This run uses the ASAP7 PDK with modified .lib files. The gates' delay, capacitance and power values were changed, so the results differ from those of the original ASAP7. The other PDK files (.lef, .gds, wire RC) are unchanged.

### src/rtl/step_counter.sv
// Registered up/down step sequencer: accepts load/clear/inc/dec commands over valid/ready and
// applies one inc_dec step per cycle, with saturating or wrap-around arithmetic.

module inc_dec #(
    parameter int unsigned N = 4
) (
    input  logic [N-1:0] in,
    input  logic         mode,
    output logic [N-1:0] out
);

    localparam logic [N-1:0] One = {{(N-1){1'b0}}, 1'b1};

    // mode 0 increments, mode 1 decrements; both wrap modulo 2^N
    assign out = mode ? (in - One) : (in + One);

endmodule

module step_counter #(
    parameter int unsigned N = 4,
    parameter int unsigned S = 4
) (
    input  logic         clk,
    input  logic         rst,
    input  logic         cmd_valid,
    output logic         cmd_ready,
    input  logic [1:0]   cmd_op,
    input  logic [N-1:0] cmd_data,
    input  logic [S-1:0] cmd_steps,
    input  logic         wrap_en,
    output logic [N-1:0] value,
    output logic         busy,
    output logic         done,
    output logic         at_max,
    output logic         at_min,
    output logic         sat_hit
);

    localparam logic [1:0] StIdle = 2'd0;
    localparam logic [1:0] StRun  = 2'd1;
    localparam logic [1:0] StDone = 2'd2;

    localparam logic [1:0] OpInc   = 2'b00;
    localparam logic [1:0] OpDec   = 2'b01;
    localparam logic [1:0] OpLoad  = 2'b10;
    localparam logic [1:0] OpClear = 2'b11;

    localparam logic [N-1:0] ValMax = {N{1'b1}};
    localparam logic [S-1:0] StepOne = {{(S-1){1'b0}}, 1'b1};

    logic [1:0]   state_q, state_d;
    logic [N-1:0] value_q, value_d;
    logic [S-1:0] remaining_q, remaining_d;
    logic         dir_q, dir_d;
    logic         wrap_q, wrap_d;
    logic         sat_hit_q, sat_hit_d;

    logic         accept;
    logic         blocked;
    logic [N-1:0] step_value;

    inc_dec #(
        .N (N)
    ) u_inc_dec (
        .in   (value_q),
        .mode (dir_q),
        .out  (step_value)
    );

    assign cmd_ready = (state_q == StIdle) && !rst;
    assign accept    = cmd_valid && cmd_ready;

    // In saturating mode a step that would cross a boundary is consumed but not applied
    assign blocked = !wrap_q && (dir_q ? (value_q == '0) : (value_q == ValMax));

    always_comb begin
        state_d     = state_q;
        value_d     = value_q;
        remaining_d = remaining_q;
        dir_d       = dir_q;
        wrap_d      = wrap_q;
        sat_hit_d   = sat_hit_q;

        case (state_q)
            StIdle: begin
                if (accept) begin
                    sat_hit_d = 1'b0;
                    wrap_d    = wrap_en;
                    dir_d     = (cmd_op == OpDec);
                    case (cmd_op)
                        OpLoad: begin
                            value_d = cmd_data;
                            state_d = StDone;
                        end
                        OpClear: begin
                            value_d = '0;
                            state_d = StDone;
                        end
                        OpInc, OpDec: begin
                            remaining_d = cmd_steps;
                            state_d     = (cmd_steps == '0) ? StDone : StRun;
                        end
                        default: state_d = StIdle;
                    endcase
                end
            end
            StRun: begin
                if (blocked) begin
                    sat_hit_d = 1'b1;
                end else begin
                    value_d = step_value;
                end
                remaining_d = remaining_q - StepOne;
                if (remaining_q == StepOne) begin
                    state_d = StDone;
                end
            end
            StDone: begin
                state_d = StIdle;
            end
            default: begin
                state_d = StIdle;
            end
        endcase
    end

    always_ff @(posedge clk) begin
        if (rst) begin
            state_q     <= StIdle;
            value_q     <= '0;
            remaining_q <= '0;
            dir_q       <= 1'b0;
            wrap_q      <= 1'b0;
            sat_hit_q   <= 1'b0;
        end else begin
            state_q     <= state_d;
            value_q     <= value_d;
            remaining_q <= remaining_d;
            dir_q       <= dir_d;
            wrap_q      <= wrap_d;
            sat_hit_q   <= sat_hit_d;
        end
    end

    assign value   = value_q;
    assign busy    = (state_q == StRun) || (state_q == StDone);
    assign done    = (state_q == StDone);
    assign at_max  = (value_q == ValMax);
    assign at_min  = (value_q == '0);
    assign sat_hit = sat_hit_q;

endmodule
### config.mk
export PLATFORM = asap7
export DESIGN_NAME = step_counter
export DESIGN_NICKNAME = d
export VERILOG_FILES = /design/src/rtl/step_counter.sv
export SDC_FILE = /design/constraint.sdc
export NUM_CORES = 1
export LEC_CHECK = 0
export ABC_CLOCK_PERIOD_IN_PS = 240
export BC_NLDM_LIB_FILES = /design/modified/asap7sc7p5t_AO_RVT_FF_nldm_211120.lib /design/modified/asap7sc7p5t_INVBUF_RVT_FF_nldm_220122.lib /design/modified/asap7sc7p5t_OA_RVT_FF_nldm_211120.lib /design/modified/asap7sc7p5t_SIMPLE_RVT_FF_nldm_211120.lib /design/modified/asap7sc7p5t_SEQ_RVT_FF_nldm_220123.lib
export BUFFER_PORTS_ARGS = -buffer_cell BUFx2_ASAP7_75t_R
export CAP_MARGIN = 30
export CELL_PAD_IN_SITES_DETAIL_PLACEMENT = 0
export CELL_PAD_IN_SITES_GLOBAL_PLACEMENT = 1
export CORE_AREA = 1 1 6.1 7.5
export CORNER = BC
export DETAILED_ROUTE_END_ITERATION = 8
export DIE_AREA = 0 0 7.1 8.5
export HOLD_SLACK_MARGIN = 6.0
export PLACE_DENSITY_LB_ADDON = 0.12
export SLEW_MARGIN = 20
export SYNTH_ARGS = -nofsm -noshare
export SYNTH_HDL_FRONTEND = slang
export SYNTH_SLANG_ARGS = --single-unit
### constraint.sdc
# times in ps, capacitances in fF
create_clock -name clk -period 240 [get_ports clk]
set_input_delay 24 -clock clk [delete_from_list [all_inputs] [get_ports clk]]
set_output_delay 24 -clock clk [all_outputs]
set_load 2 [all_outputs]
### asap7_excerpts/config.mk
# From asap7/config.mk (excerpt)
# The design's config.mk overrides what is set with ?=.
export DONT_USE_CELLS          = *x1p*_ASAP7* *xp*_ASAP7*
export DONT_USE_CELLS          += SDF* ICG*
export IO_PLACER_H             ?= M4
export IO_PLACER_V             ?= M5
export MIN_ROUTING_LAYER       ?= M2
export MIN_CLK_ROUTING_LAYER   ?= M4
export MAX_ROUTING_LAYER       ?= M7
### asap7_excerpts/tech.lef
# From asap7/lef/asap7_tech_1x_201209.lef (excerpt)
LAYER M2
  TYPE ROUTING ;
  DIRECTION HORIZONTAL ;
  WIDTH 0.018 ;
  PITCH 0.045 0.036 ;
END M2
LAYER M3
  TYPE ROUTING ;
  DIRECTION VERTICAL ;
  PITCH 0.036 ;
  WIDTH 0.018 ;
END M3
LAYER M4
  TYPE ROUTING ;
  DIRECTION HORIZONTAL ;
  PITCH 0.048 ;
  WIDTH 0.024 ;
END M4
LAYER M5
  TYPE ROUTING ;
  DIRECTION VERTICAL ;
  PITCH 0.048 ;
  WIDTH 0.024 ;
END M5
LAYER M6
  TYPE ROUTING ;
  DIRECTION HORIZONTAL ;
  PITCH 0.064 ;
  WIDTH 0.032 ;
END M6
LAYER M7
  TYPE ROUTING ;
  DIRECTION VERTICAL ;
  PITCH 0.064 ;
  WIDTH 0.032 ;
  TYPE ROUTING ;
  DIRECTION VERTICAL ;
END M7
# From asap7/lef/asap7sc7p5t_28_R_1x_220121a.lef (excerpt)
SITE asap7sc7p5t
  CLASS CORE ;
  SIZE 0.054 BY 0.270 ;
END asap7sc7p5t
### asap7_excerpts/setRC.tcl
# From asap7/setRC.tcl (excerpt)
# kohm/um and fF/um, for estimates until the routed wires are extracted.
set_layer_rc -layer M2 -resistance 4.62311E-02 -capacitance 1.84542E-01
set_layer_rc -layer M3 -resistance 3.63251E-02 -capacitance 1.53955E-01
set_layer_rc -layer M4 -resistance 2.03083E-02 -capacitance 1.89434E-01
set_layer_rc -layer M5 -resistance 1.93005E-02 -capacitance 1.71593E-01
set_layer_rc -layer M6 -resistance 1.18619E-02 -capacitance 1.76146E-01
set_layer_rc -layer M7 -resistance 1.25311E-02 -capacitance 1.47030E-01
set_wire_rc -signal -resistance 3.23151E-02 -capacitance 1.73323E-01
set_wire_rc -clock -resistance 5.13971E-02 -capacitance 1.44549E-01
### asap7_excerpts/modified/cells.lib
/* Modified .lib (not the original ASAP7 values) */
/* Excerpt of the modified library that the flow read. Cells: for some kinds of gate, the type with
   the most total area after synthesis (run 1). It also covers part of the worst setup path after
   layout (run 1). Some of that path's arcs have their delay table, with only the index points near
   the path's slews and loads. The other tables are samples, cut to their first index points. Units
   and nominal conditions, the same in each file, are given once. Other cells, attributes and tables
   are omitted. */
/* /design/modified/asap7sc7p5t_AO_RVT_FF_nldm_211120.lib (modified) */
library (asap7sc7p5t_AO_RVT_FF_nldm_211120) {
  delay_model : table_lookup;
  capacitive_load_unit (1,ff);
  leakage_power_unit : "1pW";
  time_unit : "1ps";
  voltage_unit : "1V";
  nom_voltage : 0.77;
  lu_table_template (delay_template_7x7_x1) {
    variable_1 : input_net_transition;
    variable_2 : total_output_net_capacitance;
  }
  power_lut_template (power_template_7x7_x1) {
    variable_1 : input_transition_time;
    variable_2 : total_output_net_capacitance;
  }
  cell (AO21x1_ASAP7_75t_R) {
    area : 0.08748;
    leakage_power () {
      value : 132.044;
    }
    pin (Y) {
      direction : output;
      function : "(A1 * A2) + (B)";
      timing () {
        related_pin : "A1";
        timing_sense : positive_unate;
        timing_type : combinational;
        cell_rise (delay_template_7x7_x1) {
          index_1 ("5, 10");
          index_2 ("0.72, 1.44, 2.88");
          values ( \
            "8.4908, 10.0572, 12.8628", \
            "9.09537, 10.6643, 13.4662" \
          );
        }
      }
      internal_power () {
        related_pin : "B";
        when : "(!A1 * !A2)";
        rise_power (power_template_7x7_x1) {
          index_1 ("5, 10, 20");
          index_2 ("0.72, 1.44, 2.88");
          values ( \
            "0.109615, 0.114772, 0.119244", \
            "0.104352, 0.108596, 0.113224", \
            "0.10127, 0.105117, 0.110005" \
          );
        }
      }
    }
    pin (A1) {
      direction : input;
      capacitance : 0.76261;
      rise_capacitance : 0.76261;
      fall_capacitance : 0.752264;
    }
    pin (A2) {
      direction : input;
      capacitance : 0.780033;
      rise_capacitance : 0.780033;
      fall_capacitance : 0.779821;
    }
    pin (B) {
      direction : input;
      capacitance : 0.780389;
      rise_capacitance : 0.770986;
      fall_capacitance : 0.780389;
    }
  }
}
/* /design/modified/asap7sc7p5t_INVBUF_RVT_FF_nldm_220122.lib (modified) */
library (asap7sc7p5t_INVBUF_RVT_FF_nldm_211120) {
  lu_table_template (delay_template_7x7_x1) {
    variable_1 : input_net_transition;
    variable_2 : total_output_net_capacitance;
  }
  cell (BUFx2_ASAP7_75t_R) {
    area : 0.0729;
    pin (Y) {
      direction : output;
      function : "A";
      timing () {
        related_pin : "A";
        timing_sense : positive_unate;
        timing_type : combinational;
        cell_fall (delay_template_7x7_x1) {
          index_1 ("5, 10, 20");
          index_2 ("1.44, 2.88, 5.76");
          values ( \
            "14.3328, 16.6979, 20.7805", \
            "16.0853, 18.4523, 22.5035", \
            "19.4297, 21.806, 25.8601" \
          );
        }
      }
    }
    pin (A) {
      direction : input;
      capacitance : 0.657828;
      rise_capacitance : 0.657828;
      fall_capacitance : 0.657445;
    }
  }
  cell (BUFx6f_ASAP7_75t_R) {
    area : 0.1458;
    leakage_power () {
      value : 302.679;
    }
    pin (Y) {
      direction : output;
      function : "A";
    }
    pin (A) {
      direction : input;
      capacitance : 1.5198;
      rise_capacitance : 1.5198;
      fall_capacitance : 1.51577;
    }
  }
  cell (INVx1_ASAP7_75t_R) {
    area : 0.04374;
    leakage_power () {
      value : 67.1894;
    }
    pin (Y) {
      direction : output;
      function : "!A";
      timing () {
        related_pin : "A";
        timing_sense : negative_unate;
        timing_type : combinational;
        cell_fall (delay_template_7x7_x1) {
          index_1 ("40, 80");
          index_2 ("1.44, 2.88, 5.76");
          values ( \
            "9.76253, 14.0207, 20.4374", \
            "12.3937, 18.0158, 26.7202" \
          );
        }
      }
    }
    pin (A) {
      direction : input;
      capacitance : 0.560647;
      rise_capacitance : 0.560616;
      fall_capacitance : 0.560647;
    }
  }
}
/* /design/modified/asap7sc7p5t_OA_RVT_FF_nldm_211120.lib (modified) */
library (asap7sc7p5t_OA_RVT_FF_nldm_211120) {
  lu_table_template (delay_template_7x7_x1) {
    variable_1 : input_net_transition;
    variable_2 : total_output_net_capacitance;
  }
  power_lut_template (power_template_7x7_x1) {
    variable_1 : input_transition_time;
    variable_2 : total_output_net_capacitance;
  }
  cell (OA211x2_ASAP7_75t_R) {
    area : 0.11664;
    leakage_power () {
      value : 217.543;
    }
    pin (Y) {
      direction : output;
      function : "(A1 * B * C) + (A2 * B * C)";
      timing () {
        related_pin : "A1";
        timing_sense : positive_unate;
        timing_type : combinational;
        cell_rise (delay_template_7x7_x1) {
          index_1 ("5, 10");
          index_2 ("1.44, 2.88, 5.76");
          values ( \
            "14.5193, 16.6826, 20.2557", \
            "15.584, 17.6756, 21.2659" \
          );
        }
      }
      internal_power () {
        related_pin : "C";
        when : "(!A1 * A2 * B)";
        rise_power (power_template_7x7_x1) {
          index_1 ("5, 10, 20");
          index_2 ("1.44, 2.88, 5.76");
          values ( \
            "0.229777, 0.235784, 0.24503", \
            "0.227647, 0.23345, 0.242775", \
            "0.225002, 0.229905, 0.232764" \
          );
        }
      }
    }
    pin (A1) {
      direction : input;
      capacitance : 0.470814;
      rise_capacitance : 0.466876;
      fall_capacitance : 0.470814;
    }
    pin (A2) {
      direction : input;
      capacitance : 0.496265;
      rise_capacitance : 0.495958;
      fall_capacitance : 0.496265;
    }
    pin (B) {
      direction : input;
      capacitance : 0.380205;
      rise_capacitance : 0.380205;
      fall_capacitance : 0.374353;
    }
    pin (C) {
      direction : input;
      capacitance : 0.389117;
      rise_capacitance : 0.389117;
      fall_capacitance : 0.382054;
    }
  }
}
/* /design/modified/asap7sc7p5t_SIMPLE_RVT_FF_nldm_211120.lib (modified) */
library (asap7sc7p5t_SIMPLE_RVT_FF_nldm_250407) {
  lu_table_template (delay_template_7x7) {
    variable_1 : input_net_transition;
    variable_2 : total_output_net_capacitance;
  }
  cell (AND2x2_ASAP7_75t_R) {
    area : 0.08748;
    pin (Y) {
      direction : output;
      function : "(A * B)";
      timing () {
        related_pin : "A";
        timing_sense : positive_unate;
        timing_type : combinational;
        cell_fall (delay_template_7x7) {
          index_1 ("20, 40");
          index_2 ("1.44, 2.88");
          values ( \
            "19.8157, 22.0731", \
            "25.0816, 27.4386" \
          );
        }
      }
    }
    pin (A) {
      direction : input;
      capacitance : 0.650356;
      rise_capacitance : 0.650356;
      fall_capacitance : 0.637371;
    }
    pin (B) {
      direction : input;
      capacitance : 0.663563;
      rise_capacitance : 0.66256;
      fall_capacitance : 0.663563;
    }
  }
  cell (AND3x1_ASAP7_75t_R) {
    area : 0.08748;
    cell_leakage_power : 86.4063;
    leakage_power () {
      value : 86.4063;
    }
    pin (Y) {
      direction : output;
      function : "(A * B * C)";
    }
    pin (A) {
      direction : input;
      capacitance : 0.75132;
      rise_capacitance : 0.750285;
      fall_capacitance : 0.75132;
    }
    pin (B) {
      direction : input;
      capacitance : 0.704314;
      rise_capacitance : 0.704314;
      fall_capacitance : 0.691467;
    }
    pin (C) {
      direction : input;
      capacitance : 0.74223;
      rise_capacitance : 0.74223;
      fall_capacitance : 0.7285;
    }
  }
  cell (FAx1_ASAP7_75t_R) {
    area : 0.20412;
    cell_leakage_power : 165.79;
    leakage_power () {
      value : 165.79;
    }
    pin (CON) {
      direction : output;
      function : "(!A * !B) + (!A * !CI) + (!B * !CI)";
      timing () {
        related_pin : "A";
        timing_sense : negative_unate;
        timing_type : combinational;
        cell_rise (delay_template_7x7) {
          index_1 ("5, 10, 20");
          index_2 ("0.72, 1.44, 2.88");
          values ( \
            "14.6079, 18.539, 26.3148", \
            "16.0164, 19.9607, 27.7596", \
            "18.5929, 22.537, 30.3555" \
          );
        }
      }
    }
    pin (SN) {
      direction : output;
      function : "(A * B * !CI) + (A * !B * CI) + (!A * B * CI) + (!A * !B * !CI)";
    }
    pin (A) {
      direction : input;
      capacitance : 2.08415;
      rise_capacitance : 2.08415;
      fall_capacitance : 2.08223;
    }
    pin (B) {
      direction : input;
      capacitance : 2.28682;
      rise_capacitance : 2.28348;
      fall_capacitance : 2.28682;
    }
    pin (CI) {
      direction : input;
      capacitance : 1.68432;
      rise_capacitance : 1.68202;
      fall_capacitance : 1.68432;
    }
  }
  cell (NAND2x1_ASAP7_75t_R) {
    area : 0.08748;
    cell_leakage_power : 148.967;
    leakage_power () {
      value : 148.967;
    }
    pin (Y) {
      direction : output;
      function : "(!A) + (!B)";
      timing () {
        related_pin : "A";
        timing_sense : negative_unate;
        timing_type : combinational;
        cell_rise (delay_template_7x7) {
          index_1 ("5, 10, 20");
          index_2 ("0.72, 1.44");
          values ( \
            "4.49787, 5.65918", \
            "5.44851, 6.61676", \
            "7.13069, 8.52072" \
          );
        }
      }
    }
    pin (A) {
      direction : input;
      capacitance : 0.981872;
      rise_capacitance : 0.981872;
      fall_capacitance : 0.951232;
    }
    pin (B) {
      direction : input;
      capacitance : 0.9833;
      rise_capacitance : 0.981835;
      fall_capacitance : 0.9833;
    }
  }
  cell (NOR2x1_ASAP7_75t_R) {
    area : 0.08748;
    cell_leakage_power : 71.103;
    leakage_power () {
      value : 71.103;
    }
    pin (Y) {
      direction : output;
      function : "(!A * !B)";
      timing () {
        related_pin : "A";
        timing_sense : negative_unate;
        timing_type : combinational;
        cell_rise (delay_template_7x7) {
          index_1 ("5, 10, 20");
          index_2 ("0.72, 1.44, 2.88");
          values ( \
            "4.11866, 5.26536, 7.50816", \
            "4.85846, 6.04176, 8.29578", \
            "5.81156, 7.22238, 9.72696" \
          );
        }
      }
    }
    pin (A) {
      direction : input;
      capacitance : 1.08944;
      rise_capacitance : 1.05275;
      fall_capacitance : 1.08944;
    }
    pin (B) {
      direction : input;
      capacitance : 1.10419;
      rise_capacitance : 1.10419;
      fall_capacitance : 1.10223;
    }
  }
  cell (OR2x2_ASAP7_75t_R) {
    area : 0.08748;
    pin (Y) {
      direction : output;
      function : "(A) + (B)";
      timing () {
        related_pin : "A";
        timing_sense : positive_unate;
        timing_type : combinational;
        cell_fall (delay_template_7x7) {
          index_1 ("5, 10");
          index_2 ("1.44, 2.88, 5.76");
          values ( \
            "13.961, 16.0249, 19.4651", \
            "14.9571, 17.0194, 20.4641" \
          );
        }
      }
    }
    pin (A) {
      direction : input;
      capacitance : 0.568378;
      rise_capacitance : 0.555896;
      fall_capacitance : 0.568378;
    }
    pin (B) {
      direction : input;
      capacitance : 0.566322;
      rise_capacitance : 0.566322;
      fall_capacitance : 0.565756;
    }
  }
  cell (OR3x1_ASAP7_75t_R) {
    area : 0.08748;
    cell_leakage_power : 137.605;
    leakage_power () {
      value : 137.605;
    }
    pin (Y) {
      direction : output;
      function : "(A) + (B) + (C)";
    }
    pin (A) {
      direction : input;
      capacitance : 0.647158;
      rise_capacitance : 0.647158;
      fall_capacitance : 0.645942;
    }
    pin (B) {
      direction : input;
      capacitance : 0.607055;
      rise_capacitance : 0.595445;
      fall_capacitance : 0.607055;
    }
    pin (C) {
      direction : input;
      capacitance : 0.639805;
      rise_capacitance : 0.626831;
      fall_capacitance : 0.639805;
    }
  }
  cell (XNOR2x2_ASAP7_75t_R) {
    area : 0.16038;
    cell_leakage_power : 293.293;
    leakage_power () {
      value : 293.293;
    }
    pin (Y) {
      direction : output;
      function : "(A * B) + (!A * !B)";
      timing () {
        related_pin : "A";
        timing_sense : non_unate;
        timing_type : combinational;
        cell_rise (delay_template_7x7) {
          index_1 ("5, 10");
          index_2 ("1.44, 2.88");
          values ( \
            "17.2103, 19.0922", \
            "18.1693, 20.0557" \
          );
        }
      }
    }
    pin (A) {
      direction : input;
      capacitance : 1.36362;
      rise_capacitance : 1.35555;
      fall_capacitance : 1.36362;
    }
    pin (B) {
      direction : input;
      capacitance : 1.27807;
      rise_capacitance : 1.27807;
      fall_capacitance : 1.15695;
    }
  }
}
/* /design/modified/asap7sc7p5t_SEQ_RVT_FF_nldm_220123.lib (modified) */
library (asap7sc7p5t_SEQ_RVT_FF_nldm_220123) {
  lu_table_template (delay_template_7x7) {
    variable_1 : input_net_transition;
    variable_2 : total_output_net_capacitance;
  }
  power_lut_template (passive_power_template_7x1) {
    variable_1 : input_transition_time;
  }
  cell (DFFHQNx1_ASAP7_75t_R) {
    area : 0.2916;
    leakage_power () {
      value : 195.907;
    }
    pin (QN) {
      direction : output;
      function : "IQN";
      timing () {
        related_pin : "CLK";
        timing_sense : non_unate;
        timing_type : rising_edge;
        cell_rise (delay_template_7x7) {
          index_1 ("5, 10, 20, 40");
          index_2 ("11.52, 23.04");
          values ( \
            "41.9168, 60.7687", \
            "42.892, 61.7368", \
            "44.4824, 63.333", \
            "46.7818, 65.6351" \
          );
        }
      }
    }
    pin (CLK) {
      direction : input;
      capacitance : 0.53245;
      rise_capacitance : 0.527798;
      fall_capacitance : 0.53245;
      internal_power () {
        when : "(!D * !QN)";
        fall_power (passive_power_template_7x1) {
          index_1 ("5, 10");
          values ( \
            "1.03651, 1.02815" \
          );
        }
      }
    }
    pin (D) {
      direction : input;
      capacitance : 0.633777;
      rise_capacitance : 0.633777;
      fall_capacitance : 0.631641;
    }
    ff (IQN,IQNN) {
      clocked_on : "CLK";
      next_state : "!D";
    }
  }
}
# results with the modified .lib
# [Word level (Yosys, flattened, before mapping)]
# Cells that the tools add are included.
[classes] n_eq_ne=13 n_addsub=3 reduce_logical=18 mux=17
[ops] operator="4-bit case mux with 2 select lines" count=3
[ops] operator="4-bit two-way mux" count=5
[ops] operator="4-bit zero test" count=2
[ops] operator="2-bit inequality test (second input constant)" count=4
[ops] operator="2-bit case mux with 2 select lines" count=2
[ops] operator="4-bit by 1-bit subtractor with 4-bit output (second input constant)" count=2
[ops] operator="2-bit equality test (second input constant)" count=3
[ops] operator="2-bit two-way mux" count=3
[ops] operator="3-bit AND reduction" count=2
[ops] operator="4-bit by 1-bit adder with 4-bit output (second input constant)" count=1
[ops] operator="2-bit by 1-bit equality test with 1-bit output (second input constant)" count=2
[ops] operator="4-bit by 1-bit equality test with 1-bit output (second input constant)" count=1
[ops] operator="4-bit equality test (second input constant)" count=1
[ops] operator="2-bit zero test" count=2
[ops] operator="2-bit AND reduction" count=2
[ops] operator="4-bit AND reduction" count=1
[ops] operator="2-bit OR reduction" count=2
[ops] operator="1-bit logical AND" count=3
[ops] operator="1-bit two-way mux" count=3
[ops] operator="3-bit by 1-bit inequality test with 1-bit output (second input constant)" count=1
[ops] operator="1-bit zero test" count=2
[ops] operator="2-bit by 1-bit inequality test with 1-bit output (second input constant)" count=1
[ops] operator="1-bit case mux with 2 select lines" count=1
[ops] operator="2-bit nonzero test" count=1
[ops] operator="1-bit logical OR" count=1
[totals] inputBits=14 output_inout_bits=10 regBits=13

# [Depth between registers and ports, before layout]
# Gate-level depths: netlist (run 1).
[logic_depth] ltp_word=5 mapped_depth=7 ltp_nobuf=5

# [Modules after synthesis]
# Synthesis (run 1) repeated with hierarchy kept, for this count alone.
[hier_totals] cells_unflattened=121 hier_area_um2=14.405
[by_module_without_submodules] module="step_counter" area_each_um2=13.195 cells_each=110 seq_area_each_um2=3.791 n_inst=1
[by_module_without_submodules] module="inc_dec" area_each_um2=1.210 cells_each=11 seq_area_each_um2=0.000 n_inst=1

# [Worst setup path before layout (run 1)]
# OpenSTA, ideal clock, no wires.
[synth_timing] kind="register -> register" startpoint="register value_q[1], in the netlist value[1]" endpoint="register value_q[2], in the netlist value[2]" t_arrival_ps=144.9 setup_time_ps=3.1 slack_ps=92.0 stages_incl_launch_ff=7 n_path_buf=1 path_cell_list="DFFHQNx1 -> OR3x1 -> OR4x1 -> AO32x1 -> AO21x1 -> OA211x2 -> BUFx6f"
[synth_via] elab_chain_len=5
[synth_rtl] element="start: declaration" line="52" source="logic [N-1:0] value_q, value_d;"
[synth_rtl] element="start signal: assignment" line="137" source="value_q <= value_d;"
[synth_rtl] element="parallel branches: the longest is 5 deep, another holds 4-bit by 1-bit adder with 4-bit output"
# Several ways; the timed one is not identified. The select of a mux whose other input is x is not followed.
# A chain may end at the register's enable or synchronous reset.

# [Worst setup path in the final report (run 1)]
[layout_timing] startpoint="register state_q[1]" endpoint="output port busy"
[layout_via] elab_chain_len=2
[layout_rtl] element="start: declaration" line="51" source="logic [1:0] state_q, state_d;"
[layout_rtl] element="start signal: assignment" line="129" source="state_q <= StIdle;"
[layout_rtl] element="start signal: assignment" line="136" source="state_q <= state_d;"
[layout_rtl] element="2-bit by 1-bit equality test with 1-bit output or 2-bit equality test (tied branches)" line="146" source="assign busy = (state_q == StRun) || (state_q == StDone);"
[layout_rtl] element="1-bit logical OR *" line="146"
[layout_rtl] element="end: declaration" line="32" source="output logic busy,"
# Mark *: on every way between the ends. The rest lies on a longest branch, timed or not.

# [The excerpt's cells in the synthesized netlist (run 1)]
[synth_cell_usage] lib_cell="DFFHQNx1" count=13 total_area_um2=3.791
[synth_cell_usage] lib_cell="OA211x2" count=7 total_area_um2=0.816
[synth_cell_usage] lib_cell="AO21x1" count=9 total_area_um2=0.787
[synth_cell_usage] lib_cell="BUFx6f" count=5 total_area_um2=0.729
[synth_cell_usage] lib_cell="NAND2x1" count=8 total_area_um2=0.700
[synth_cell_usage] lib_cell="AND3x1" count=7 total_area_um2=0.612
[synth_cell_usage] lib_cell="NOR2x1" count=6 total_area_um2=0.525
[synth_cell_usage] lib_cell="INVx1" count=11 total_area_um2=0.481
[synth_cell_usage] lib_cell="OR3x1" count=5 total_area_um2=0.437
[synth_cell_usage] lib_cell="XNOR2x2" count=2 total_area_um2=0.321
[synth_cell_usage] lib_cell="FAx1" count=1 total_area_um2=0.204
[synth_cell_usage] lib_cell="AND2x2" count=2 total_area_um2=0.175
[synth_cell_usage] lib_cell="OR2x2" count=2 total_area_um2=0.175
[synth_cell_usage] lib_cell="BUFx2" count=1 total_area_um2=0.073
[synth_cell_usage] lib_cell="other types (17)" count=32 total_area_um2=3.820
[synth_cell_usage] lib_cell="all cells" count=111 total_area_um2=13.647

# [Slew, load and delay along the final worst setup path (run 1)]
# With extracted wires. A load is pins plus wire; the timer also models wire resistance, so a delay can differ from the table's value at that load.
[layout_launch] kind="register -> output" launch_clock_arrival_ps=33.1
[layout_path_arcs] lib_cell="DFFHQNx1" pins="CLK -> QN" edge_in_out="rise -> rise" input_wire_delay_ps=0.0 in_slew_ps=18.5 fanout=15 load_cap_fF=14.23 cell_delay_ps=47.2 t_out_ps=80.3
[layout_path_arcs] lib_cell="INVx1" pins="A -> Y" edge_in_out="rise -> fall" input_wire_delay_ps=2.0 in_slew_ps=59.7 fanout=4 load_cap_fF=3.33 cell_delay_ps=17.0 t_out_ps=99.3
[layout_path_arcs] lib_cell="AND2x2" pins="A -> Y" edge_in_out="fall -> fall" input_wire_delay_ps=0.2 in_slew_ps=22.6 fanout=2 load_cap_fF=1.31 cell_delay_ps=20.3 t_out_ps=119.8
[layout_path_arcs] lib_cell="OR2x2" pins="A -> Y" edge_in_out="fall -> fall" input_wire_delay_ps=0.0 in_slew_ps=7.6 fanout=1 load_cap_fF=0.67 cell_delay_ps=13.4 t_out_ps=133.2
[layout_path_arcs] lib_cell="BUFx2" pins="A -> Y" edge_in_out="fall -> fall" input_wire_delay_ps=0.0 in_slew_ps=5.2 fanout=1 load_cap_fF=2.18 cell_delay_ps=15.5 t_out_ps=148.7
[layout_capture] t_arrival_ps=148.9 required_ps=216.0 slack_ps=67.1

# results with the modified .lib
==> results of run 1 <==
[state kept, by name, summed over array words and instances (netlist names)]
register	count
wrap_q	1
remaining_q	4
value	4
state_q	2
sat_hit	1
dir_q	1
[kinds of logic (layout without fill, tap and decap cells)]
group,Yosys count,in the layout
AND/OR/NAND/NOR,42,42
AO/OA/AOI/OAI,31,31
buffers and inverters,22,43
flip-flops,13,13
XOR/XNOR,2,2
adder cells (fa/ha/maj),1,1
[worst max-delay path, cell delays in order (launching register included)]
cell	delay, ps
DFFHQNx1	47
INVx1	17
AND2x2	20
OR2x2	13
BUFx2	16
[cells in the mapped netlist (4+ instances only)]
library cell | number | area (um^2)
BUFx6f | 5 | 0.729
NOR2x1 | 6 | 0.525
INVx1 | 11 | 0.481
AND3x1 | 7 | 0.612
AO21x1 | 9 | 0.787
DFFHQNx1 | 13 | 3.79
OA211x2 | 7 | 0.816
NAND2x1 | 8 | 0.700
OR3x1 | 5 | 0.437
AOI21x1 | 4 | 0.467
[final cells by class]
cell class,count,share of cell area (%)
Multi-Input combinational cell,76,51.0
Clock inverter,1,0.271
Sequential cell,13,23.5
Timing Repair Buffer,24,10.9
Inverter,15,4.62
Tap cell,46,8.33
Clock buffer,3,1.36
[per-stage QoR]
stage	cell area [um^2]	hold slack (ps)	cells	power [uW]	worst slack, ps
2_1_floorplan	13.6	27.0	111	210	92.0
3_5_place_dp	15.8	29.0	173	222	86.7
4_1_cts	16.1	6.07	178	269	66.4
3_3_place_gp	15.8	29.2	173	222	87.6
6_report	16.1	6.85	178	268	67.1
5_1_grt	16.1	6.26	178	274	61.3
[metal layers]
layer	global-route usage (%)	part of all wire, %	vias to the layer above
M6	0	0	0
M5	2.82	5.1	0
M3	13.4	52	64
M1	-	-	437
M7	0	0	-
M4	2.16	6.8	22
M2	12.1	36	587
[what timing repair did]
item | 4_1_cts | 5_1_grt
endpoints found under the hold margin | 1 | 0
hold buffers | 1 | 0
setup buffers | 0 | 0
gates resized for setup | 0 | 0
[where the power goes]
group | internal, uW | switching, uW | leakage (uW)
Combinational | 41.3 | 34.2 | 0.0116
Clock | 22.8 | 27.4 | 0.000185
Sequential | 129 | 12.9 | 0.00276
[final timing paths]
kind | cells after the start | endpoint | slack (ps)
setup / recovery | 4 | busy | 67
hold reg to reg | 2 | remaining_q[3] | 29
setup reg to reg | 5 | value[0] | 91
hold / removal | 3 | remaining_q[3] | 7
[layout by cell type (no fill, tap or decap), types with 2 or more instances in the layout]
cell type	netlist	routed
AND2x2	2	2
AND3x1	7	7
AND4x1	3	3
AND4x2	3	3
AO21x1	9	9
AO32x1	3	3
AOI21x1	4	4
AOI22x1	2	2
BUFx2	1	27
DFFHQNx1	13	13
INVx1	11	12
INVx2	3	3
NAND2x1	8	8
NOR2x1	6	6
OA211x2	7	7
OA21x2	2	2
OR2x2	2	2
OR3x1	5	5
OR4x1	3	3
XNOR2x2	2	2
==> impl_metrics.yaml, run 1 <==
synthesis:
  ys_warn_count: 1
  syn_inst: 111
  syn_area_per_cell_um2: 0.123
  syn-num-nets: 126
  synth_xor_area_share_pct: 2.35
  synth_comb_area_leader: "simple AND/OR/NAND/NOR gates"
  yosysSeqAreaShare_pct: 27.8
  synth_cell_types: 31
  synth_fa_ha_area_share_pct: 1.50
  synthArstFlopShare_pct: 0
  synthSimpleGateAreaFrac_pct: 30.3
  syn-cell-area_um2: 13.6
  ys.flop_type: "DFFHQNx1"
  ys_ff_latch: 13
  synth-compound-area-share_pct: 26.1
min_path:
  hold_class: "in2reg"
  holdCritStartpoint: "cmd_steps[3]"
power:
  ir_worst_vdd_v: 0.00621
  p_leak_uw: 0.0145
  powerDensity_nw_per_um2: 16600
global_routing:
  grt_pass1_wl_um: 467
  first_global_vias: 1046
  grt_max_degree: 16
  grt_use_total_pct: 6.27
  grt_overflow: 0
layout:
  drive_above_1_share_pct: 38.6
  diodes: 0
  multi_input_area_um2: 8.22
  syn_to_final_growth_pct: 18.1
  fin_util_pct: 51.7
  finalNetCount: 148
  fillers: 188
  layout.area.seq_um2: 3.79
sta:
  rsz0062_at_grt: "no"
  finalHoldViolCount: 0
  slew-limit-headroom_pct: 81.2
  finalCritPeriodShare_pct: 72.0
  tns_ps: 0
  setup_viol: 0
  fin_skew_ps: 1.96
  worst_pin_slew_ps: 60.1
  min_period_ps: 173
  max_clock_freq_mhz: 5780
  finalMaxSlewViolations: 0
clock_tree:
  cts-root-buf: "BUFx2"
  htreeDepth: 1
  cts_tree: "done"
  clock_latency_ps: 33
  cts_buffer_depth: 2
  clk_pin_slew_ps: 19
  cts_buffers: 3
  clock-sinks: 13
run_status:
  outcome: "completed"
die:
  core_area_um2: 31.2
  start_util_pct: 43.8
  dieArea_um2: 60.4
  num_rows: 23
  die_h_um: 8.50
  die_w_um: 7.10
  boundaryPins: 24
critical_path:
  cp-start-kind: "flip-flop"
  cp-end-kind: "output port"
  path_class: "reg2out"
  required_ps: 216
  setup.worst_path.start: "state_q[1]"
  crit_fanout: 15
  arrival_ps: 149
  r2r_start: "state_q[1]"
detailed_routing:
  vias_per_cell: 6.24
  vias: 1110
  first_pass_iters: 4
  wl_per_cell_um: 1.65
  drc_errors: 0
  drt_iter0_drc: 30
  wl_m2_um: 105
  wl_m4_um: 20
  finalWirelength_um: 294
  routed-wl-m3_um: 152
  final_antenna_net_count: 0
placed_design:
  port_buffers: 23
  place_congestion: 0.493
  detailed_place_hpwl_um: 236
flow_run:
  max-cap-violations: 0
Note: power is estimated with default switching activity, not from simulation.
==> inputs of run 2 (changes only) <==
--- a/config.mk
+++ b/config.mk
@@ -5,16 +5,16 @@
 export SDC_FILE = /design/constraint.sdc
 export NUM_CORES = 1
 export LEC_CHECK = 0
-export ABC_CLOCK_PERIOD_IN_PS = 240
+export ABC_CLOCK_PERIOD_IN_PS = 160
 export BC_NLDM_LIB_FILES = /design/modified/asap7sc7p5t_AO_RVT_FF_nldm_211120.lib /design/modified/asap7sc7p5t_INVBUF_RVT_FF_nldm_220122.lib /design/modified/asap7sc7p5t_OA_RVT_FF_nldm_211120.lib /design/modified/asap7sc7p5t_SIMPLE_RVT_FF_nldm_211120.lib /design/modified/asap7sc7p5t_SEQ_RVT_FF_nldm_220123.lib
 export BUFFER_PORTS_ARGS = -buffer_cell BUFx2_ASAP7_75t_R
 export CAP_MARGIN = 30
 export CELL_PAD_IN_SITES_DETAIL_PLACEMENT = 0
 export CELL_PAD_IN_SITES_GLOBAL_PLACEMENT = 1
-export CORE_AREA = 1 1 6.1 7.5
+export CORE_AREA = 1 1 6.3 7.8
 export CORNER = BC
 export DETAILED_ROUTE_END_ITERATION = 8
-export DIE_AREA = 0 0 7.1 8.5
+export DIE_AREA = 0 0 7.3 8.8
 export HOLD_SLACK_MARGIN = 6.0
 export PLACE_DENSITY_LB_ADDON = 0.12
 export SLEW_MARGIN = 20
==> constraint.sdc (replaced) <==
# times in ps, capacitances in fF
create_clock -name clk -period 160 [get_ports clk]
set_input_delay 16 -clock clk [delete_from_list [all_inputs] [get_ports clk]]
set_output_delay 16 -clock clk [all_outputs]
set_load 2 [all_outputs]
# results with the modified .lib
==> run 2 against run 1 <==
Non-clock buffer count grew 7. Final cell count grew 5.1%. Via count grew 4.9%. First-iteration DRC count grew 63%. Utilization shrank 2.3 points. Clock power grew 54%. Sequential power grew 49%. Clock skew shrank 0.24 ps. Worst setup slack lost 62 ps. Count of clock-buffer cells in the layout is the same. Critical endpoint unchanged.
==> impl_metrics.yaml, run 2 (synthesized netlist as in run 1, its figures left out) <==
clock_tree:
  cts_buffers: 3
  clk_pin_slew_ps: 20
  cts_tree: "done"
  htreeDepth: 1
  clock_latency_ps: 33
  cts-root-buf: "BUFx2"
  cts_buffer_depth: 2
  clock-sinks: 13
placed_design:
  dpl_cell_area_um2: 16.0
  detailed_place_hpwl_um: 232
  dp_cells: 177
  port_buffers: 23
  place_congestion: 0.484
global_routing:
  first_global_vias: 1137
  groute.layer.m3.usage_pct: 11.1
  top_usage_layer: "M2"
  grt_overflow: 0
  grt_pass1_wl_um: 489
  grtUsagem4_pct: 1.82
  grt_use_m2_pct: 13.5
  grt_use_total_pct: 5.98
  grt_max_degree: 11
critical_path:
  path_class: "reg2out"
  max_stage_delay_ps: 35
  r2r_start: "value[0]"
  cp_slowest_cell: "DFFHQNx2"
  cp-start-kind: "flip-flop"
  crit_chain: "INVx2, AND2x4, OR2x2, BUFx2"
  cp-end-kind: "output port"
  crit_fanout: 10
  rrSetupSlack_ps: 18
  r2r_cells: 5
  rr_endpoint: "value[2]"
  required_ps: 144
  arrival_ps: 139
power:
  powerDensity_nw_per_um2: 24500
  p_leak_uw: 0.0152
  ir_worst_vdd_v: 0.0100
detailed_routing:
  drc_errors: 0
  wl_m4_um: 26
  finalWirelength_um: 298
  routed-wl-m3_um: 137
  final_antenna_net_count: 0
  first_pass_iters: 2
  vias_per_cell: 6.22
  drt_iter0_drc: 49
  vias: 1164
  wl_per_cell_um: 1.59
  wl_m2_um: 117
flow_run:
  max-cap-violations: 0
layout:
  fillers: 211
  diodes: 0
  finalNonFillerCells: 187
  postLayoutCellArea_um2: 16.7
  finalNetCount: 155
  syn_to_final_growth_pct: 22.6
  drive_above_1_share_pct: 42.4
  fin_util_pct: 49.3
  final_cell_mix: "BUFx2 (31), INVx1 (12), DFFHQNx1 (12)"
  final_common_cell: "BUFx2"
sta:
  tns_ps: 0
  hold_ws_ps: 8.33
  slew-limit-headroom_pct: 86.5
  setup_viol: 0
  finalHoldViolCount: 0
  rsz0062_at_grt: "no"
  finalMaxSlewViolations: 0
  finalCritPeriodShare_pct: 96.8
  min_period_ps: 155
  max_clock_freq_mhz: 6460
  fin_skew_ps: 1.72
  worst_pin_slew_ps: 43.2
die:
  dieArea_um2: 64.2
  boundaryPins: 24
  die_h_um: 8.80
  core_area_um2: 33.9
  die_w_um: 7.30
  start_util_pct: 40.2
  num_rows: 24
min_path:
  hold_end: "wrap_q"
  holdCritStartpoint: "wrap_en"
  hold_class: "in2reg"
  whs_path_depth: 3
run_status:
  outcome: "completed"
run 2: timing repair:
item | 4_1_cts | 5_1_grt
hold endpoints to repair | 5 | 0
endpoints found under the setup margin | 0 | 1
setup buffers | 0 | 1
gates resized for setup | 0 | 1
hold buffers | 5 | 0
run 2: where the power goes:
part           internal [uW]  switching, uW
logic                   66.4           54.1
clock network           34.3           43.2
registers                194           18.0
total                    295            115
run 2: per-stage QoR:
step	power (uW)	worst slack, ps
finish	410	5.19
global route	421	0.724
CTS	410	0.597
detailed placement	334	18.0
global placement	334	17.2
floorplan	315	12.0
run 2: final cells by class:
class                           count  area (um^2)  area share, %
Multi-Input combinational cell     76         8.22           49.1
Tap cell                           48         1.40           8.36
Inverter                           15        0.744           4.44
Clock inverter                      1       0.0437          0.261
Clock buffer                        3        0.219           1.31
Timing Repair Buffer               31         2.30           13.8
Sequential cell                    13         3.81           22.7
run 2: routing by layer:
metal  vias up  share of wire, %
M7           -                 0
M6           0                 0
M5           0               5.4
M4          17               8.7
M3          77                46
M2         619                39
M1         451                 -
run 2: worst max path at each step:
stage / startpoint / end / slack [ps]
2_1_floorplan: value[1] / value[2] / 12
3_3_place_gp: value[0] / value[2] / 17
3_5_place_dp: value[1] / value[2] / 18
4_1_cts: state_q[0] / busy / 0.6
5_1_grt: state_q[0] / busy / 0.7
6_report: state_q[0] / busy / 5
run 2: critical path, delay by kind of cell, from the launching register on:
| family | cells | cell delay, ps |
|---|---|---|
| buf+inv | 2 | 29 |
| simple gates | 2 | 39 |
| flops | 1 | 35 |
==> inputs of run 3 (changes only) <==
--- a/config.mk
+++ b/config.mk
@@ -5,16 +5,17 @@
 export SDC_FILE = /design/constraint.sdc
 export NUM_CORES = 1
 export LEC_CHECK = 0
+export ABC_AREA = 1
 export ABC_CLOCK_PERIOD_IN_PS = 160
 export BC_NLDM_LIB_FILES = /design/modified/asap7sc7p5t_AO_RVT_FF_nldm_211120.lib /design/modified/asap7sc7p5t_INVBUF_RVT_FF_nldm_220122.lib /design/modified/asap7sc7p5t_OA_RVT_FF_nldm_211120.lib /design/modified/asap7sc7p5t_SIMPLE_RVT_FF_nldm_211120.lib /design/modified/asap7sc7p5t_SEQ_RVT_FF_nldm_220123.lib
 export BUFFER_PORTS_ARGS = -buffer_cell BUFx2_ASAP7_75t_R
 export CAP_MARGIN = 30
 export CELL_PAD_IN_SITES_DETAIL_PLACEMENT = 0
 export CELL_PAD_IN_SITES_GLOBAL_PLACEMENT = 1
-export CORE_AREA = 1 1 6.3 7.8
+export CORE_AREA = 1 1 6.7 8.3
 export CORNER = BC
 export DETAILED_ROUTE_END_ITERATION = 8
-export DIE_AREA = 0 0 7.3 8.8
+export DIE_AREA = 0 0 7.7 9.3
 export HOLD_SLACK_MARGIN = 6.0
 export PLACE_DENSITY_LB_ADDON = 0.12
 export SLEW_MARGIN = 20
# results with the modified .lib
==> run 3 against run 2 <==
Final area increased by 19%. Sequential share of layout area decreased by 3.7 points. Largest cell class unchanged. First-iteration DRC count decreased by 94%. Global-route usage decreased by 0.63 points. Critical path type unchanged. Clock skew increased by 0.29 ps. Total power increased by 28%. Synthesized area increased by 21%. Synthesized cell count increased by 27%. Combinational power increased by 75%. Sequential power increased by 9.9%. Clock power increased by 2%. Register-to-register slack improved by 12 ps.
==> impl_metrics.yaml, run 3 <==
sta:
  fin_skew_ps: 2.01
  finalWorstSetupSlack_ps: 9.13
  setup_viol: 0
  min_period_ps: 151
  worst_pin_slew_ps: 60.3
  slew-limit-headroom_pct: 81.1
  max_clock_freq_mhz: 6630
  finalCritPeriodShare_pct: 94.3
  tns_ps: 0
  finalHoldViolCount: 0
  rsz0062_at_grt: "no"
  hold_ws_ps: 6.81
  finalMaxSlewViolations: 0
clock_tree:
  clock_latency_ps: 34
  htreeDepth: 1
  cts-root-buf: "BUFx2"
  clk_pin_slew_ps: 20
  clock-sinks: 13
  cts_buffer_depth: 2
  cts_tree: "done"
  cts_buffers: 3
  post-cts-setup-buffer-count: 0
critical_path:
  r2r_start: "value[0]"
  required_ps: 144
  arrival_ps: 135
  rrSetupSlack_ps: 30
  setup.worst_path.start: "state_q[1]"
  cp-endpoint: "busy"
  rr_endpoint: "value[2]"
  cp-start-kind: "flip-flop"
  crit_fanout: 11
  r2r_cells: 7
  path_class: "reg2out"
  cp-end-kind: "output port"
die:
  die_h_um: 9.30
  boundaryPins: 24
  die_w_um: 7.70
  start_util_pct: 41.5
  core_area_um2: 39.8
  dieArea_um2: 71.6
  num_rows: 26
detailed_routing:
  drc_errors: 0
  wl_m4_um: 11
  vias: 1129
  final_antenna_net_count: 0
  drt_iter0_drc: 3
  first_pass_iters: 2
  vias_per_cell: 5.04
  wl_per_cell_um: 1.28
  wl_m2_um: 98
  finalWirelength_um: 287
  routed-wl-m3_um: 155
synthesis:
  synthArstFlopShare_pct: 0
  synth_cell_types: 28
  syn-cell-area_um2: 16.5
  synth_common_cells: "NOR2x1 (27), NAND2x1 (24), INVx1 (18)"
  synth_top_area_share_pct: 22.9
  syn_inst: 141
  syn_area_per_cell_um2: 0.117
  syn-num-nets: 156
  ys.flop_type: "DFFHQNx1"
  synth_area_leaders: "DFFHQNx1 (23%), NOR2x1 (14%), NAND2x1 (13%)"
  synth_top_area_cell: "DFFHQNx1"
  yosysSeqAreaShare_pct: 22.9
  ys_warn_count: 1
  synth.most_common_cell: "NOR2x1"
  ys_ff_latch: 13
placed_design:
  pre_cts_slack_ps: 29.6
  place_congestion: 0.496
  port_buffers: 23
  detailed_place_hpwl_um: 235
min_path:
  hold_class: "in2reg"
power:
  ir_worst_vdd_v: 0.00946
  finalPower_uw: 524
  clockPowerShare_pct: 15.1
  combPwrFrac_pct: 40.5
  powerDensity_nw_per_um2: 26400
  intPower_uw: 339
  power_switching_uw: 185
  p_leak_uw: 0.0184
  p_seq_share_pct: 44.5
  swShare_pct: 35.3
global_routing:
  grt_overflow: 0
  first_global_vias: 1173
  grt_pass1_wl_um: 489
  grt_use_total_pct: 5.35
  grt_max_degree: 12
layout:
  diodes: 0
  syn_to_final_growth_pct: 20.3
  finalNetCount: 188
  final_common_cell: "BUFx2"
  final_cell_mix: "BUFx2 (33), NOR2x1 (27), NAND2x1 (24)"
  fillers: 245
  drive_above_1_share_pct: 31.4
  fin_util_pct: 50.0
run_status:
  outcome: "completed"
flow_run:
  max-cap-violations: 0
run 3: worst max-delay path: stages (launching register included):
cell and delay (ps):
DFFHQNx1 37, NAND2x2 18, INVx5 9, OR2x2 15, BUFx2 16
run 3: metal layers:
layer	GRT usage, %	up-vias	part of all wire, %
M7	0	-	0
M3	12.0	29	54
M1	-	498	-
M5	3.00	0	7.3
M6	0	0	0
M4	1.33	20	3.8
M2	9.26	582	34
run 3: worst min path at each step:
stage	start	endpoint	slack (ps)	depth (start not counted)
final	cmd_op[0]	dir_q	7	3
after floorplan	cmd_steps[1]	remaining_q[1]	18	2
after global placement	sat_hit	sat_hit	26	1
after CTS	cmd_op[0]	dir_q	6	3
after detailed placement	sat_hit	sat_hit	26	1
after global routing	cmd_op[0]	dir_q	7	3
run 3: cell families (layout without fill, tap and decap cells):
group | Yosys count | in the layout | synth area share [%]
XOR/XNOR | 2 | 2 | 1.94
adder cells (fa/ha/maj) | 1 | 1 | 1.23
buffers and inverters | 26 | 57 | 11.2
AND/OR/NAND/NOR | 72 | 72 | 45.4
flip-flops | 13 | 13 | 22.9
AO/OA/AOI/OAI | 27 | 27 | 17.3
run 3: cell type report:
cell class	instances	area (um^2)	area share [%]
tap	52	1.52	7.62
timing repair buffer	31	2.27	11.4
clock buffer	3	0.219	1.10
sequential	13	3.79	19.1
multi-input combinational	102	10.9	54.8
clock inverter	1	0.0437	0.220
inverter	22	1.15	5.79
run 3: metrics by stage:
stage,cell area [um^2],std cells
2_1_floorplan,16.5,141
3_3_place_gp,19.1,213
3_5_place_dp,19.1,213
4_1_cts,19.9,224
5_1_grt,19.9,224
6_report,19.9,224
run 3: repair_timing:
action,CTS,global route
resized for setup,0,0
endpoints found under the hold margin,7,0
hold buffers,7,0
run 3: power by group through the flow:
| stage | Combinational, uW | Sequential [uW] | Clock (uW) |
|---|---|---|---|
| floorplan | 186 | 235 | 0 |
| global placement | 209 | 240 | 0 |
| detailed placement | 210 | 240 | 0 |
| CTS | 215 | 233 | 81.0 |
| global route | 222 | 235 | 83.3 |
| finish | 212 | 233 | 78.9 |
